===== src/rtl/gpio_in_debounce.sv =====
// Debounced GPIO input peripheral: 2-FF synchroniser and debounce counter per pin,
// W1C rise/fall status, per-edge IRQ enables and a registered level interrupt.
module gpio_in_debounce #(
    parameter int N_PINS          = 16,
    parameter int DEBOUNCE_CYCLES = 20000,
    parameter int CNT_W           = 15
) (
    input  logic              clk,
    input  logic              rst_n,
    input  logic              en_i,
    input  logic              r_en_i,
    input  logic              w_en_i,
    input  logic [31:0]       addr_i,
    input  logic [31:0]       w_data_i,
    input  logic [N_PINS-1:0] pin_i,
    output logic [31:0]       r_data_o,
    output logic              irq_o
);

    localparam logic [CNT_W-1:0] CNT_MAX = CNT_W'(DEBOUNCE_CYCLES - 1);

    localparam logic [1:0] REG_DATA   = 2'd0;
    localparam logic [1:0] REG_STATUS = 2'd1;
    localparam logic [1:0] REG_IRQ_EN = 2'd2;
    localparam logic [1:0] REG_RAW    = 2'd3;

    logic [N_PINS-1:0] meta;
    logic [N_PINS-1:0] sync;
    logic [N_PINS-1:0] stable;
    logic [N_PINS-1:0] accept;
    logic [N_PINS-1:0] rise;
    logic [N_PINS-1:0] fall;
    logic [N_PINS-1:0] rise_pend;
    logic [N_PINS-1:0] fall_pend;
    logic [N_PINS-1:0] rise_en;
    logic [N_PINS-1:0] fall_en;
    logic [N_PINS-1:0] rise_clr;
    logic [N_PINS-1:0] fall_clr;

    logic       rd;
    logic       wr;
    logic [1:0] sel;
    logic       unused_bits;

    assign rd  = en_i & r_en_i;
    assign wr  = en_i & w_en_i;
    assign sel = addr_i[3:2];
    assign unused_bits = ^{addr_i[31:4], addr_i[1:0], w_data_i};

    function automatic logic [15:0] pad(input logic [N_PINS-1:0] v);
        logic [15:0] ext;
        ext = '0;
        ext[N_PINS-1:0] = v;
        return ext;
    endfunction

    always_ff @(posedge clk or negedge rst_n) begin
        if (!rst_n) begin
            meta <= '0;
            sync <= '0;
        end else begin
            meta <= pin_i;
            sync <= meta;
        end
    end

    // A pin is accepted only after sync has differed from stable for DEBOUNCE_CYCLES
    // consecutive cycles; any return to the stable value restarts the count.
    for (genvar i = 0; i < N_PINS; i++) begin : g_pin
        logic [CNT_W-1:0] cnt;

        always_ff @(posedge clk or negedge rst_n) begin
            if (!rst_n) begin
                cnt <= '0;
            end else if (sync[i] == stable[i]) begin
                cnt <= '0;
            end else if (cnt == CNT_MAX) begin
                cnt <= '0;
            end else begin
                cnt <= cnt + CNT_W'(1);
            end
        end

        assign accept[i] = (sync[i] != stable[i]) && (cnt == CNT_MAX);
    end

    assign rise = accept & sync;
    assign fall = accept & ~sync;

    always_ff @(posedge clk or negedge rst_n) begin
        if (!rst_n) begin
            stable <= '0;
        end else begin
            stable <= stable ^ accept;
        end
    end

    assign rise_clr = (wr && sel == REG_STATUS) ? w_data_i[N_PINS-1:0]       : '0;
    assign fall_clr = (wr && sel == REG_STATUS) ? w_data_i[16+N_PINS-1:16]   : '0;

    // New edges are OR-ed in after the clear so a same-cycle edge always wins.
    always_ff @(posedge clk or negedge rst_n) begin
        if (!rst_n) begin
            rise_pend <= '0;
            fall_pend <= '0;
        end else begin
            rise_pend <= (rise_pend & ~rise_clr) | rise;
            fall_pend <= (fall_pend & ~fall_clr) | fall;
        end
    end

    always_ff @(posedge clk or negedge rst_n) begin
        if (!rst_n) begin
            rise_en <= '0;
            fall_en <= '0;
        end else if (wr && sel == REG_IRQ_EN) begin
            rise_en <= w_data_i[N_PINS-1:0];
            fall_en <= w_data_i[16+N_PINS-1:16];
        end
    end

    always_ff @(posedge clk or negedge rst_n) begin
        if (!rst_n) begin
            irq_o <= 1'b0;
        end else begin
            irq_o <= |((rise_pend & rise_en) | (fall_pend & fall_en));
        end
    end

    always_comb begin
        r_data_o = '0;
        if (rd) begin
            case (sel)
                REG_DATA:   r_data_o = {16'h0, pad(stable)};
                REG_STATUS: r_data_o = {pad(fall_pend), pad(rise_pend)};
                REG_IRQ_EN: r_data_o = {pad(fall_en), pad(rise_en)};
                REG_RAW:    r_data_o = {16'h0, pad(sync)};
                default:    r_data_o = '0;
            endcase
        end
    end

endmodule


===== config.mk =====
export PLATFORM = ihp-sg13g2
export DESIGN_NAME = gpio_in_debounce
export DESIGN_NICKNAME = d
export VERILOG_FILES = /design/src/rtl/gpio_in_debounce.sv
export SDC_FILE = /design/constraint.sdc
export NUM_CORES = 1
export LEC_CHECK = 0
export BUFFER_PORTS_ARGS = -buffer_cell sg13g2_buf_2
export CAP_MARGIN = 20
export CORE_MARGIN = 20
export CORE_UTILIZATION = 55
export CTS_BUF_LIST = sg13g2_buf_8
export DETAILED_ROUTE_END_ITERATION = 8
export PLACE_DENSITY_LB_ADDON = 0.15
export SETUP_SLACK_MARGIN = 0.05
export SYNTH_ARGS = -nofsm -noshare
export SYNTH_HDL_FRONTEND = slang
export SYNTH_SLANG_ARGS = --single-unit

===== constraint.sdc =====
create_clock -name clk -period 1.1 [get_ports clk]
set_input_delay 0.165 -clock clk [delete_from_list [all_inputs] [get_ports clk]]
set_output_delay 0.165 -clock clk [all_outputs]
set_load 0.05 [all_outputs]

## After elaboration in Yosys (flattened, before gate mapping)

Cells that the tools add are included.

| cells by class | value |
|---|---|
| $add $sub $neg | 16 |
| reduce and logical (&&, ||, !) cells | 20 |
| mux-type cells | 36 |
| equal/unequal tests | 51 |
| bitwise operators | 15 |

Operators by type and width:

| operator | count |
|---|---|
| $mux W15 | 32 |
| $add A15 B1 Y15 const B | 16 |
| $eq A15 B15 Y1 const B | 16 |
| $pmux W32 S4 | 1 |
| $and A16 B16 Y16 | 6 |
| $not A16 Y16 | 3 |
| $or A16 B16 Y16 | 3 |
| $mux W16 | 2 |
| $mux W32 | 1 |
| $logic_and A1 B1 Y1 | 18 |
| $eq A1 B1 Y1 | 16 |
| $ne A1 B1 Y1 | 16 |
| $reduce_or A16 Y1 | 1 |
| $xor A16 B16 Y16 | 1 |
| $eq A2 B2 Y1 const B | 2 |
| $and A1 B1 Y1 | 2 |
| $eq A2 B1 Y1 const B | 1 |
| $logic_not A2 Y1 | 1 |

| word-level totals | value |
|---|---|
| output and inout port bits | 33 |
| bits of input ports | 85 |
| register bits | 353 |

## Logic depth before layout (Yosys ltp)

Gate-level depths: netlist of run 1.

| depth | value |
|---|---|
| word-level depth | 6 |
| depth in mapped cells | 8 |

## Worst setup path before layout of run 1

Ideal clock, no wire load.

| path | value |
|---|---|
| kind | input -> output |
| start point | input addr_i[2] |
| end point | output r_data_o[21] |
| data required time | 0.935 ns |
| path slack | -0.167 ns |
| arrival time | 1.102 ns |
| stages | 6 |
| cell sequence | buf_4 > nor2b_1 > buf_2 > buf_1 > a22oi_1 > nor2_1 |

| on the way | value |
|---|---|
| longest elaborated chain between the ends | 3 |

Ends and longest elaborated chain:

| what | line | source |
|---|---|---|
| start: declaration | 13 | `input logic [31:0] addr_i,` |
| $eq A2 B2 Y1, or another cell as far along | 133 | `case (sel)` |
| $pmux W32 S4 (*) | 133 |  |
| $mux W32 (*) | 132 | `if (rd) begin` |
| end: declaration | 16 | `output logic [31:0] r_data_o,` |

Every way passes the cells marked *; elsewhere a longest branch is shown, timed or not.

## Worst setup path after layout of run 1

| path | value |
|---|---|
| start point | register sync[2] |
| end point | output r_data_o[2] |

| on the way | value |
|---|---|
| longest elaborated chain between the ends | 2 |

Ends and longest elaborated chain:

| what | line | source |
|---|---|---|
| start: declaration | 28 | `logic [N_PINS-1:0] sync;` |
| start signal: assignment | 63 | `sync <= meta;` |
| $pmux W32 S4 | 133 |  |
| $mux W32 | 132 |  |

Every way passes these cells.

==> implementation parameters, run 1 <==
Parameter                              Value

Outcome
  Run status    complete, but fails checks
  Violated checks    negative setup slack

Worst setup path
  CP Class    reg2out
  Crit end category    output pin
  Worst setup slack for register-to-register paths    0.04 ns
  Critical path data arrival time    roughly 0.94 ns
  Kind of start point of the critical path    flip-flop
  Source of the worst register-to-register timing path    g_pin[14].cnt[3]
  Critical Path RT    about 0.94 ns
  Path depth of the worst reg2reg path    6
  Reg2Reg Capture Point    g_pin[14].cnt[11]
  CP max FO    4

Logic synthesis
  Synthesis warning total    1
  Distinct cell type count of the synthesized netlist    30
  Syn avg cell area    around 19 µm²
  Cell count after synthesis    between 1,500 and 2,000
  Area share of the leading cell type in the synthesized netlist    56.3%
  Synthesized netlist net count    approximately 1,700
  Count of state elements after synthesis    353
  Netlist area before placement    around 31,000 µm²
  Largest cells by area after synthesis    sg13g2_dfrbpq_1 (56%), sg13g2_xor2_1 (6.4%), sg13g2_nor2_1 (5.8%)
  Area leader, netlist    sg13g2_dfrbpq_1
  Part of the Yosys area used for sequential elements    a little under three fifths

Final layout
  Combined area of the multi-input logic cells    around 13,000 µm²
  # nets final    2,109
  Share of the core filled with cells    67.4%
  Antenna cells    0
  Most common cell after layout, fill and taps aside    sg13g2_dfrbpq_1
  Combined flip-flop and latch cell area    roughly 17,000 µm²
  Layout Area Growth over Synthesis    19.5%
  Number of fill cells in the layout    2,483
  Fraction of final layout cells with drive strength greater than 1    roughly 22%
  Leading cell types in the layout, fill and taps excluded    sg13g2_dfrbpq_1 (248), sg13g2_nor2_1 (229), sg13g2_buf_1 (227)

Power and ir drop
  Switch Pwr    0.00436 W
  P_int    roughly 0.023 W
  Leakage    1360 nW
  Power share of the clock group    25.4%
  Pwr per Cell Area    745 nW/µm²
  Fraction of power consumed by combinational cells    under 10%
  Sequential cell fraction of total power    67.7%
  Sw Share    between 10% and 20%
  Peak ir drop on the vdd network    ~14 mV

Global routing
  Overall track demand over capacity in global routing    just under 9%
  Maximum number of pins on one net before global-route repair    9
  First-pass GRT wire length    between 80,000 and 90,000 µm
  Via count of the first global-routing pass    12,841
  Number of antenna violations at the first check in global routing    0
  GR Overflow Total    0

Flow run
  Number of max-cap violations    0

Clocking
  CTS buffer count    54
  Reg clk slew, reported paths    approximately 0.03 ns
  Worst-Skew Late Latency    around 0.30 ns
  Clock sink count    about 350
  Maximum clock insertion buffer count    3
  H-tree lvl count    3
  Root buffer selected by CTS    sg13g2_buf_8
  Clock tree from TritonCTS    built

Placed design
  Pre-CTS WS    -0.149 ns
  Half-perimeter wire length of the detailed placement result    about 39,000 µm
  Port Buffer Count    between 80 and 90
  Final GP Congestion    approximately 0.5

Timing
  Worst hold slack after final layout    roughly 0.066 ns
  Fin. Hold Viols    0
  Final cycle utilization of the critical path    101%
  Worst-case setup margin in the final layout    -0.00733 ns
  Unrepaired setup endpoints after global routing    yes
  Slew Viols, Final    0
  Worst slew slack as a fraction of its limit    between 90% and 100%
  Highest Clock Rate    between 900 and 1000 MHz
  Clock period minus worst slack    approximately 1.1 ns
  Setup violators final    2
  Number of max-fanout violations in the final report    0
  Clock skew    about 0.009 ns
  Worst Tran Pin Value    roughly 0.25 ns

Route
  Post-Route WL    between 50,000 and 60,000 µm
  Via-to-Cell Ratio    around 6.2
  Metal3 routed WL    approximately 23,000 µm
  Metal4 WL post-DR    1250 µm
  DRC violations left    0
  Vias    around 13,000
  First DRT Iteration DRCs    slightly below 600
  Detailed Routing Iterations Pass 1    4
  WL/cell    roughly 27 µm
  Routed Metal2 length    approximately 30,000 µm
  Number of nets still failing antenna checks after routing    0

Floorplan
  Vertical extent of the die    about 280 µm
  Site Rows    61
  Total die area    around 76,000 µm²
  Area of the core    about 54,000 µm²
  Initial Util    56.4%
  Number of top-level design ports    approximately 120
  Die Wd    approximately 280 µm
  Well Taps    0

Min path
  WHS Endpoint    fall_en[11]
  Worst hold-check path type    in2reg
  Number of cells on the worst hold path    2
  Startpoint of the most critical hold path    w_data_i[27]
timing repair:
item | 4_1_cts | 5_1_grt
setup buffers | 55 | 40
resized for setup | 140 | 135
hold buffers | 16 | 0
pin swaps | 18 | 80
endpoints found under the setup margin | 72 | 169
endpoints found under the hold margin | 16 | 0
state kept, by name, indices dropped and copies added (netlist names):
register	count
irq_o	1
rise_pend	16
fall_en	16
stable	16
fall_pend	16
meta	16
rise_en	16
g_pin.cnt	240
sync	16
how the worst max path moves through the flow:
stage / from / to / slack [ns] / depth (start not counted)
3_3_place_gp: addr_i[2] / fall_pend[5] / -0.10 / 8
4_1_cts: sync[7] / r_data_o[7] / -0.04 / 3
2_1_floorplan: addr_i[3] / fall_en[10] / 0.005 / 7
5_1_grt: rise_en[2] / r_data_o[2] / -0.09 / 4
6_report: sync[2] / r_data_o[2] / -0.007 / 4
3_5_place_dp: addr_i[2] / fall_pend[14] / -0.15 / 8
cells by family (layout without fill, tap and decap cells):
family	Yosys count	in the layout	share of synthesized area, %
DFF	353	353	56.3
xor gates and xnor gates	218	218	10.3
buffers and inverters	153	558	3.53
muxes	64	64	4.82
and+or+nand+nor	690	690	20.5
AOI/OAI and AO/OA	144	144	4.51
metrics by stage:
stage | setup TNS, ns | cell area [µm²] | power, W | instances
global route | -0.646 | 36700 | 0.0280 | 2027
CTS | -0.208 | 35800 | 0.0273 | 1988
global placement | -2.36 | 33100 | 0.0202 | 1859
detailed placement | -3.21 | 33100 | 0.0202 | 1859
finish | -0.00830 | 36700 | 0.0273 | 2027
floorplan | 0 | 30900 | 0.0194 | 1622
routing by layer:
layer,vias to the layer above,share of wire [%],track usage (%)
Metal5,-,0,0
Metal4,0,2.3,0.0617
Metal3,213,42,14.0
Metal2,5751,56,22.5
Metal1,6686,-,-
Yosys cell counts (all sizes together):
cell type,number
nand2,48
a22oi,32
inv,57
nor4,28
mux4,16
nand3,80
and4,39
and3,12
nand3b,2
a21o,6
xnor2,83
mux2,48
or4,7
or2,15
a21oi,17
o21ai,89
nand2b,33
nor2b,25
or3,16
buf,96
dfrbpq,353
nand4,88
nor3,21
xor2,135
and2,30
nor2,246
area by class of cell:
class,instances,share of cell area (%)
timing repair buffer,442,12.9
sequential,353,47.6
multi-input combinational,1116,34.8
clock buffer,57,3.66
clock inverter,2,0.0643
inverter,57,0.845
worst max-delay path, stage by stage (launching register included):
cell and delay (ns):
sg13g2_dfrbpq_2 0.20, sg13g2_mux4_1 0.16, sg13g2_nor2b_2 0.12, sg13g2_buf_8 0.09
sg13g2_buf_16 0.07
power by group through the flow:
| stage | sequential, W | clock [W] | combinational (W) |
|---|---|---|---|
| after CTS | 0.0185 | 0.00702 | 0.00182 |
| after global placement | 0.0186 | 0 | 0.00153 |
| after detailed placement | 0.0186 | 0 | 0.00156 |
| after global routing | 0.0185 | 0.00745 | 0.00205 |
| final | 0.0185 | 0.00693 | 0.00189 |
| after floorplan | 0.0185 | 0 | 0.000845 |
No activity file was read; power rests on OpenSTA's default activity.
==> run 2: changes to the inputs <==
--- a/config.mk
+++ b/config.mk
@@ -12,7 +12,7 @@
 export CTS_BUF_LIST = sg13g2_buf_8
 export DETAILED_ROUTE_END_ITERATION = 8
 export PLACE_DENSITY_LB_ADDON = 0.15
-export SETUP_SLACK_MARGIN = 0.05
+export SETUP_SLACK_MARGIN = 0.3
 export SYNTH_ARGS = -nofsm -noshare
 export SYNTH_HDL_FRONTEND = slang
 export SYNTH_SLANG_ARGS = --single-unit
==> implementation parameters, run 2 (synthesized netlist as in run 1, its figures left out) <==
Parameter                              Value

Outcome
  Run status    complete, but fails checks
  Violated checks    negative setup slack

Timing
  Slew Viols, Final    0 (unchanged)
  Clock period minus worst slack    1.16 ns (+0.0567 ns)
  Setup violators final    4 (+2)
  Clock skew    0.00497 ns (-0.00414 ns)
  Worst Tran Pin Value    0.252 ns (+0.00167 ns)
  Highest Clock Rate    859 MHz (-4.9%)
  Number of max-fanout violations in the final report    0 (unchanged)
  Unrepaired setup endpoints after global routing    yes
  Worst slew slack as a fraction of its limit    90.0% (about the same)
  Worst-case setup margin in the final layout    -0.0640 ns (-0.0567 ns)
  Worst hold slack after final layout    0.0673 ns (+0.00110 ns)
  Fin. Hold Viols    0 (unchanged)
  Final cycle utilization of the critical path    106% (+5.2 points)
  Setup tns final    -0.135 ns (-0.127 ns)

Route
  First DRT Iteration DRCs    696 (+17%)
  WL/cell    27.0 µm (+1.6%)
  Vias    13,886 (+9.8%)
  Post-Route WL    60,000 µm (+11%)
  DRC violations left    0 (unchanged)
  Via-to-Cell Ratio    6.24 (about the same)
  Detailed Routing Iterations Pass 1    4 (unchanged)
  Number of nets still failing antenna checks after routing    0 (unchanged)

Final layout
  Max FFs per register    240 (unchanged)
  Leading cell types in the layout, fill and taps excluded    sg13g2_buf_1 (301), sg13g2_dfrbpq_2 (218), sg13g2_buf_2 (175)
  Antenna cells    0 (unchanged)
  Number of fill cells in the layout    2,184 (-12%)
  Fraction of final layout cells with drive strength greater than 1    36.4% (+14 points)
  # nets final    2,305 (+9.3%)
  Reg with most FFs    g_pin.cnt
  Layout Area Growth over Synthesis    30.5%
  Most common cell after layout, fill and taps aside    sg13g2_buf_1

Floorplan
  Site Rows    61 (unchanged)
  Total die area    76,400 µm² (unchanged)
  Number of top-level design ports    118 (unchanged)
  Die Wd    276 µm (unchanged)
  Well Taps    0 (unchanged)
  Vertical extent of the die    276 µm (unchanged)
  Area of the core    54,500 µm² (unchanged)
  Initial Util    56.4% (unchanged)

Global routing
  Overall track demand over capacity in global routing    9.60% (+0.69 points)
  First-pass GRT wire length    90,100 µm (+8.2%)
  GR Overflow Total    0 (unchanged)
  Maximum number of pins on one net before global-route repair    9 (unchanged)
  Number of antenna violations at the first check in global routing    0 (unchanged)
  Via count of the first global-routing pass    13,818 (+7.6%)

Clocking
  Clock tree from TritonCTS    built
  Root buffer selected by CTS    sg13g2_buf_8
  H-tree lvl count    3 (unchanged)
  Clock sink count    353 (unchanged)
  Worst-Skew Late Latency    0.30 ns (about the same)
  Maximum clock insertion buffer count    3 (unchanged)
  Reg clk slew, reported paths    0.03 ns (about the same)
  CTS buffer count    54 (unchanged)

Worst setup path
  Worst stage delay on the critical path    0.26 ns (+0.06 ns)
  Path depth of the worst reg2reg path    5 (-1)
  Critical path's slowest cell    sg13g2_and4_2
  Critical Path RT    1.26 ns (+0.32 ns)
  Crit end category    flip-flop
  Cell family with the largest share of critical-path delay    simple AND/OR/NAND/NOR gates
  Reg2Reg Capture Point    g_pin[12].cnt[8]
  CP max FO    5 (+1)
  Buffer and inverter count on the worst path    1 (-1)
  Worst setup slack for register-to-register paths    -0.06 ns (-0.10 ns)
  Cells along the critical path    and4_2, buf_8, nand4_1, xor2_1, nor2_1
  Source of the worst register-to-register timing path    g_pin[12].cnt[0]
  Kind of start point of the critical path    flip-flop
  CP Class    reg2reg
  Critical path data arrival time    1.33 ns (+0.39 ns)

Power and ir drop
  Pwr per Cell Area    691 nW/µm² (-7.2%)
  Peak ir drop on the vdd network    8.78 mV (-38%)
  Leakage    1240 nW (-8.5%)

Min path
  Startpoint of the most critical hold path    w_data_i[19]
  Number of cells on the worst hold path    2 (unchanged)
  Worst hold-check path type    in2reg
  WHS Endpoint    fall_en[3]

Placed design
  Port Buffer Count    87 (unchanged)
  Half-perimeter wire length of the detailed placement result    39,100 µm (-0.61%)
  Final GP Congestion    0.497 (-1.9%)

Flow run
  Number of max-cap violations    0 (unchanged)
## run 2: worst max path at each step
stage / startpoint / endpoint / slack, ns / depth (start not counted)
floorplan: g_pin[9].cnt[9] / stable[9] / 0.02 / 4
global placement: addr_i[3] / r_data_o[22] / -0.12 / 7
detailed placement: addr_i[3] / r_data_o[22] / -0.12 / 7
CTS: sync[9] / r_data_o[9] / -0.04 / 3
global route: g_pin[12].cnt[0] / g_pin[12].cnt[8] / -0.14 / 5
finish: g_pin[12].cnt[0] / g_pin[12].cnt[8] / -0.06 / 5
## run 2: what timing repair did
item	4_1_cts	5_1_grt
hold buffers	16	0
endpoints found under the setup margin	328	338
gates resized for setup	386	217
pin swaps	216	215
setup buffers	244	99
hold endpoints to repair	16	0
## run 2: power breakdown
part	switching, W	internal, W
sequential	0.000306	0.0183
clock	0.00312	0.00383
combinational	0.00108	0.00112
total	0.00451	0.0232
## run 2: final cells by class
cell class	count	area [µm²]	share of cell area (%)
Sequential cell	353	17700	44.1
Multi-Input combinational cell	1116	13300	33.2
Timing Repair Buffer	638	7380	18.4
Clock buffer	57	1340	3.36
Inverter	57	310	0.774
Clock inverter	3	21.8	0.0543
## run 2: per-stage QoR
stage | setup slack, ns | util [%] | cell area [µm²] | power (W) | instances
2_1_floorplan | 0.0154 | - | 31700 | 0.0194 | 1622
3_3_place_gp | -0.123 | 60.8 | 33100 | 0.0202 | 1802
3_5_place_dp | -0.120 | 60.8 | 33100 | 0.0202 | 1805
4_1_cts | -0.0443 | 70.3 | 38300 | 0.0275 | 2125
5_1_grt | -0.135 | 73.6 | 40100 | 0.0284 | 2224
6_report | -0.0640 | 73.6 | 40100 | 0.0277 | 2224
## run 2: metal layers
metal | up-vias | track usage (%) | routed length (µm)
Metal1 | 7088 | - | -
Metal2 | 6412 | 24.9 | 33400
Metal3 | 386 | 14.4 | 24200
Metal4 | 0 | 0.314 | 2450
Metal5 | - | 0 | 0
==> run 3: changes to the inputs <==
--- a/config.mk
+++ b/config.mk
@@ -8,7 +8,7 @@
 export BUFFER_PORTS_ARGS = -buffer_cell sg13g2_buf_2
 export CAP_MARGIN = 20
 export CORE_MARGIN = 20
-export CORE_UTILIZATION = 55
+export CORE_UTILIZATION = 35
 export CTS_BUF_LIST = sg13g2_buf_8
 export DETAILED_ROUTE_END_ITERATION = 8
 export PLACE_DENSITY_LB_ADDON = 0.15
==> implementation parameters, run 3 (synthesized netlist as in run 1, its figures left out) <==
Parameter                              Value

Outcome
  Run status    complete, but fails checks
  Violated checks    negative setup slack

Floorplan
  Well Taps    0 (unchanged)
  Area of the core    86,100 µm² (+58%)
  Die Wd    336 µm (+22%)
  Total die area    113,000 µm² (+48%)
  Number of top-level design ports    118 (unchanged)
  Vertical extent of the die    336 µm (+22%)
  Site Rows    77 (+26%)
  Initial Util    35.7% (-21 points)

Route
  WL/cell    27.5 µm (+2.1%)
  Vias    13,206 (-4.9%)
  Detailed Routing Iterations Pass 1    5 (+1)
  Number of nets still failing antenna checks after routing    0 (unchanged)
  Via-to-Cell Ratio    5.91 (-5.3%)
  Metal4 WL post-DR    906 µm (-63%)
  DRC violations left    0 (unchanged)
  Metal3 routed WL    26,400 µm (+9.1%)
  First DRT Iteration DRCs    597 (-14%)
  Routed Metal2 length    34,300 µm (+2.6%)
  Post-Route WL    61,500 µm (+2.5%)

Worst setup path
  Worst setup slack for register-to-register paths    0.07 ns (+0.13 ns)
  Reg2Reg Capture Point    g_pin[10].cnt[11]
  CP max FO    2 (-3)
  Critical path data arrival time    0.99 ns (-0.34 ns)
  CP Class    reg2out
  Path depth of the worst reg2reg path    7 (+2)
  Critical Path RT    0.94 ns (-0.32 ns)
  Startpoint of the worst setup timing path    sync[1]
  Kind of start point of the critical path    flip-flop
  Crit end category    output pin
  Source of the worst register-to-register timing path    g_pin[10].cnt[3]

Final layout
  Antenna cells    0 (unchanged)
  # nets final    2,315 (+0.43%)
  Max FFs per register    240 (unchanged)
  Number of fill cells in the layout    5,029 (+130%)
  Layout Area Growth over Synthesis    30.2%
  Combined area of the multi-input logic cells    13,300 µm² (-0.45%)
  Most common cell after layout, fill and taps aside    sg13g2_buf_1
  Share of the core filled with cells    46.5% (-27 points)
  Combined flip-flop and latch cell area    17,700 µm² (about the same)
  Fraction of final layout cells with drive strength greater than 1    35.6% (-0.79 points)
  Reg with most FFs    g_pin.cnt
  Leading cell types in the layout, fill and taps excluded    sg13g2_buf_1 (314), sg13g2_dfrbpq_2 (217), sg13g2_buf_2 (171)
  Final design area excluding fillers    40,000 µm² (-0.17%)

Placed design
  Placement-stage cell area    33,400 µm² (+0.81%)
  Port Buffer Count    87 (unchanged)
  Half-perimeter wire length of the detailed placement result    43,300 µm (+11%)
  Final GP Congestion    0.479 (-3.6%)

Power and ir drop
  Pwr per Cell Area    699 nW/µm² (+1.1%)
  Peak ir drop on the vdd network    23.7 mV (+170%)
  P_int    0.0233 W (+0.26%)
  Leakage    3140 nW (+150%)
  Switch Pwr    0.00470 W (+4.3%)
  Power share of the clock group    25.4% (+0.3 points)
  Fraction of power consumed by combinational cells    8.3% (+0.4 points)
  Sw Share    16.8% (+0.54 points)
  Sequential cell fraction of total power    66.3% (-0.7 points)

Clocking
  Reg clk slew, reported paths    0.03 ns (about the same)
  Clock sink count    353 (unchanged)
  CTS buffer count    54 (unchanged)
  Clock tree from TritonCTS    built
  Root buffer selected by CTS    sg13g2_buf_8
  Maximum clock insertion buffer count    3 (unchanged)
  Worst-Skew Late Latency    0.31 ns (about the same)
  H-tree lvl count    3 (unchanged)

Global routing
  Overall track demand over capacity in global routing    6.84% (-2.8 points)
  GR Overflow Total    0 (unchanged)
  Number of antenna violations at the first check in global routing    0 (unchanged)
  Via count of the first global-routing pass    13,549 (-1.9%)
  First-pass GRT wire length    92,100 µm (+2.3%)
  Maximum number of pins on one net before global-route repair    9 (unchanged)

Timing
  Setup violators final    6 (+2)
  Final cycle utilization of the critical path    105% (-1.1 points)
  Clock skew    0.00920 ns (+0.00422 ns)
  Slew Viols, Final    0 (unchanged)
  Worst slew slack as a fraction of its limit    89.9% (about the same)
  Worst-case setup margin in the final layout    -0.0519 ns (+0.0121 ns)
  Unrepaired setup endpoints after global routing    yes
  Highest Clock Rate    868 MHz (+1.1%)
  Setup tns final    -0.148 ns (-0.0124 ns)
  Clock period minus worst slack    1.15 ns (-0.0121 ns)
  Worst Tran Pin Value    0.252 ns (+0.000611 ns)
  Fin. Hold Viols    0 (unchanged)
  Worst hold slack after final layout    0.0538 ns (-0.0135 ns)
  Number of max-fanout violations in the final report    0 (unchanged)

Min path
  WHS Endpoint    fall_en[6]
  Worst hold-check path type    in2reg
  Startpoint of the most critical hold path    w_data_i[22]
  Number of cells on the worst hold path    2 (unchanged)

Flow run
  Number of max-cap violations    0 (unchanged)
## run 3: cell count changes in the layout (fill, tap and decap cells not counted), sizes merged
cell         before  now
buf             679  687
dlygate4sd3      16   18
## run 3: layout make-up
cell class	count	area share, %
clock buffer	57	3.36
multi-input combinational	1116	33.2
sequential	353	44.2
timing repair buffer	648	18.4
clock inverter	3	0.0544
inverter	57	0.776
## run 3: worst max-delay path: stages, from the launching register on
cell and delay (ns):
sg13g2_dfrbpq_2 0.20, sg13g2_mux4_1 0.23, sg13g2_nor2b_2 0.15, sg13g2_buf_8 0.10
## run 3: per-layer routing
layer	GRT usage (%)	vias up	share of wire, %
Metal5	0	-	0.0032
Metal4	0.0339	2	1.5
Metal3	10.9	156	43
Metal2	17.1	5938	56
Metal1	-	7110	-
## run 3: timing repair
item                                   CTS  global route
resized for setup                      407           192
setup endpoints to repair              331           347
setup buffers                          193           113
endpoints found under the hold margin   16             2
hold buffers                            16             2
pin swaps                              209           205
## run 3: power groups by stage
stage                     clock, W  combinational [W]  sequential (W)
after floorplan                  0           0.000899          0.0185
after global placement           0            0.00155          0.0187
after detailed placement         0            0.00156          0.0187
after CTS                  0.00726            0.00206          0.0185
after global routing       0.00773            0.00249          0.0186
final                      0.00710            0.00231          0.0185
## run 3: worst max path at each step
stage	end	cells past startpoint
after floorplan	stable[9]	4
after global placement	r_data_o[23]	8
after detailed placement	fall_pend[0]	8
after CTS	r_data_o[1]	3
after global routing	r_data_o[1]	3
final	r_data_o[1]	3
## run 3: metrics by stage
step | cells | total power, W | setup slack, ns
2_1_floorplan | 1622 | 0.0194 | 0.0154
3_3_place_gp | 1848 | 0.0203 | -0.126
3_5_place_dp | 1850 | 0.0203 | -0.137
4_1_cts | 2119 | 0.0279 | -0.109
5_1_grt | 2234 | 0.0288 | -0.159
6_report | 2234 | 0.0280 | -0.0519
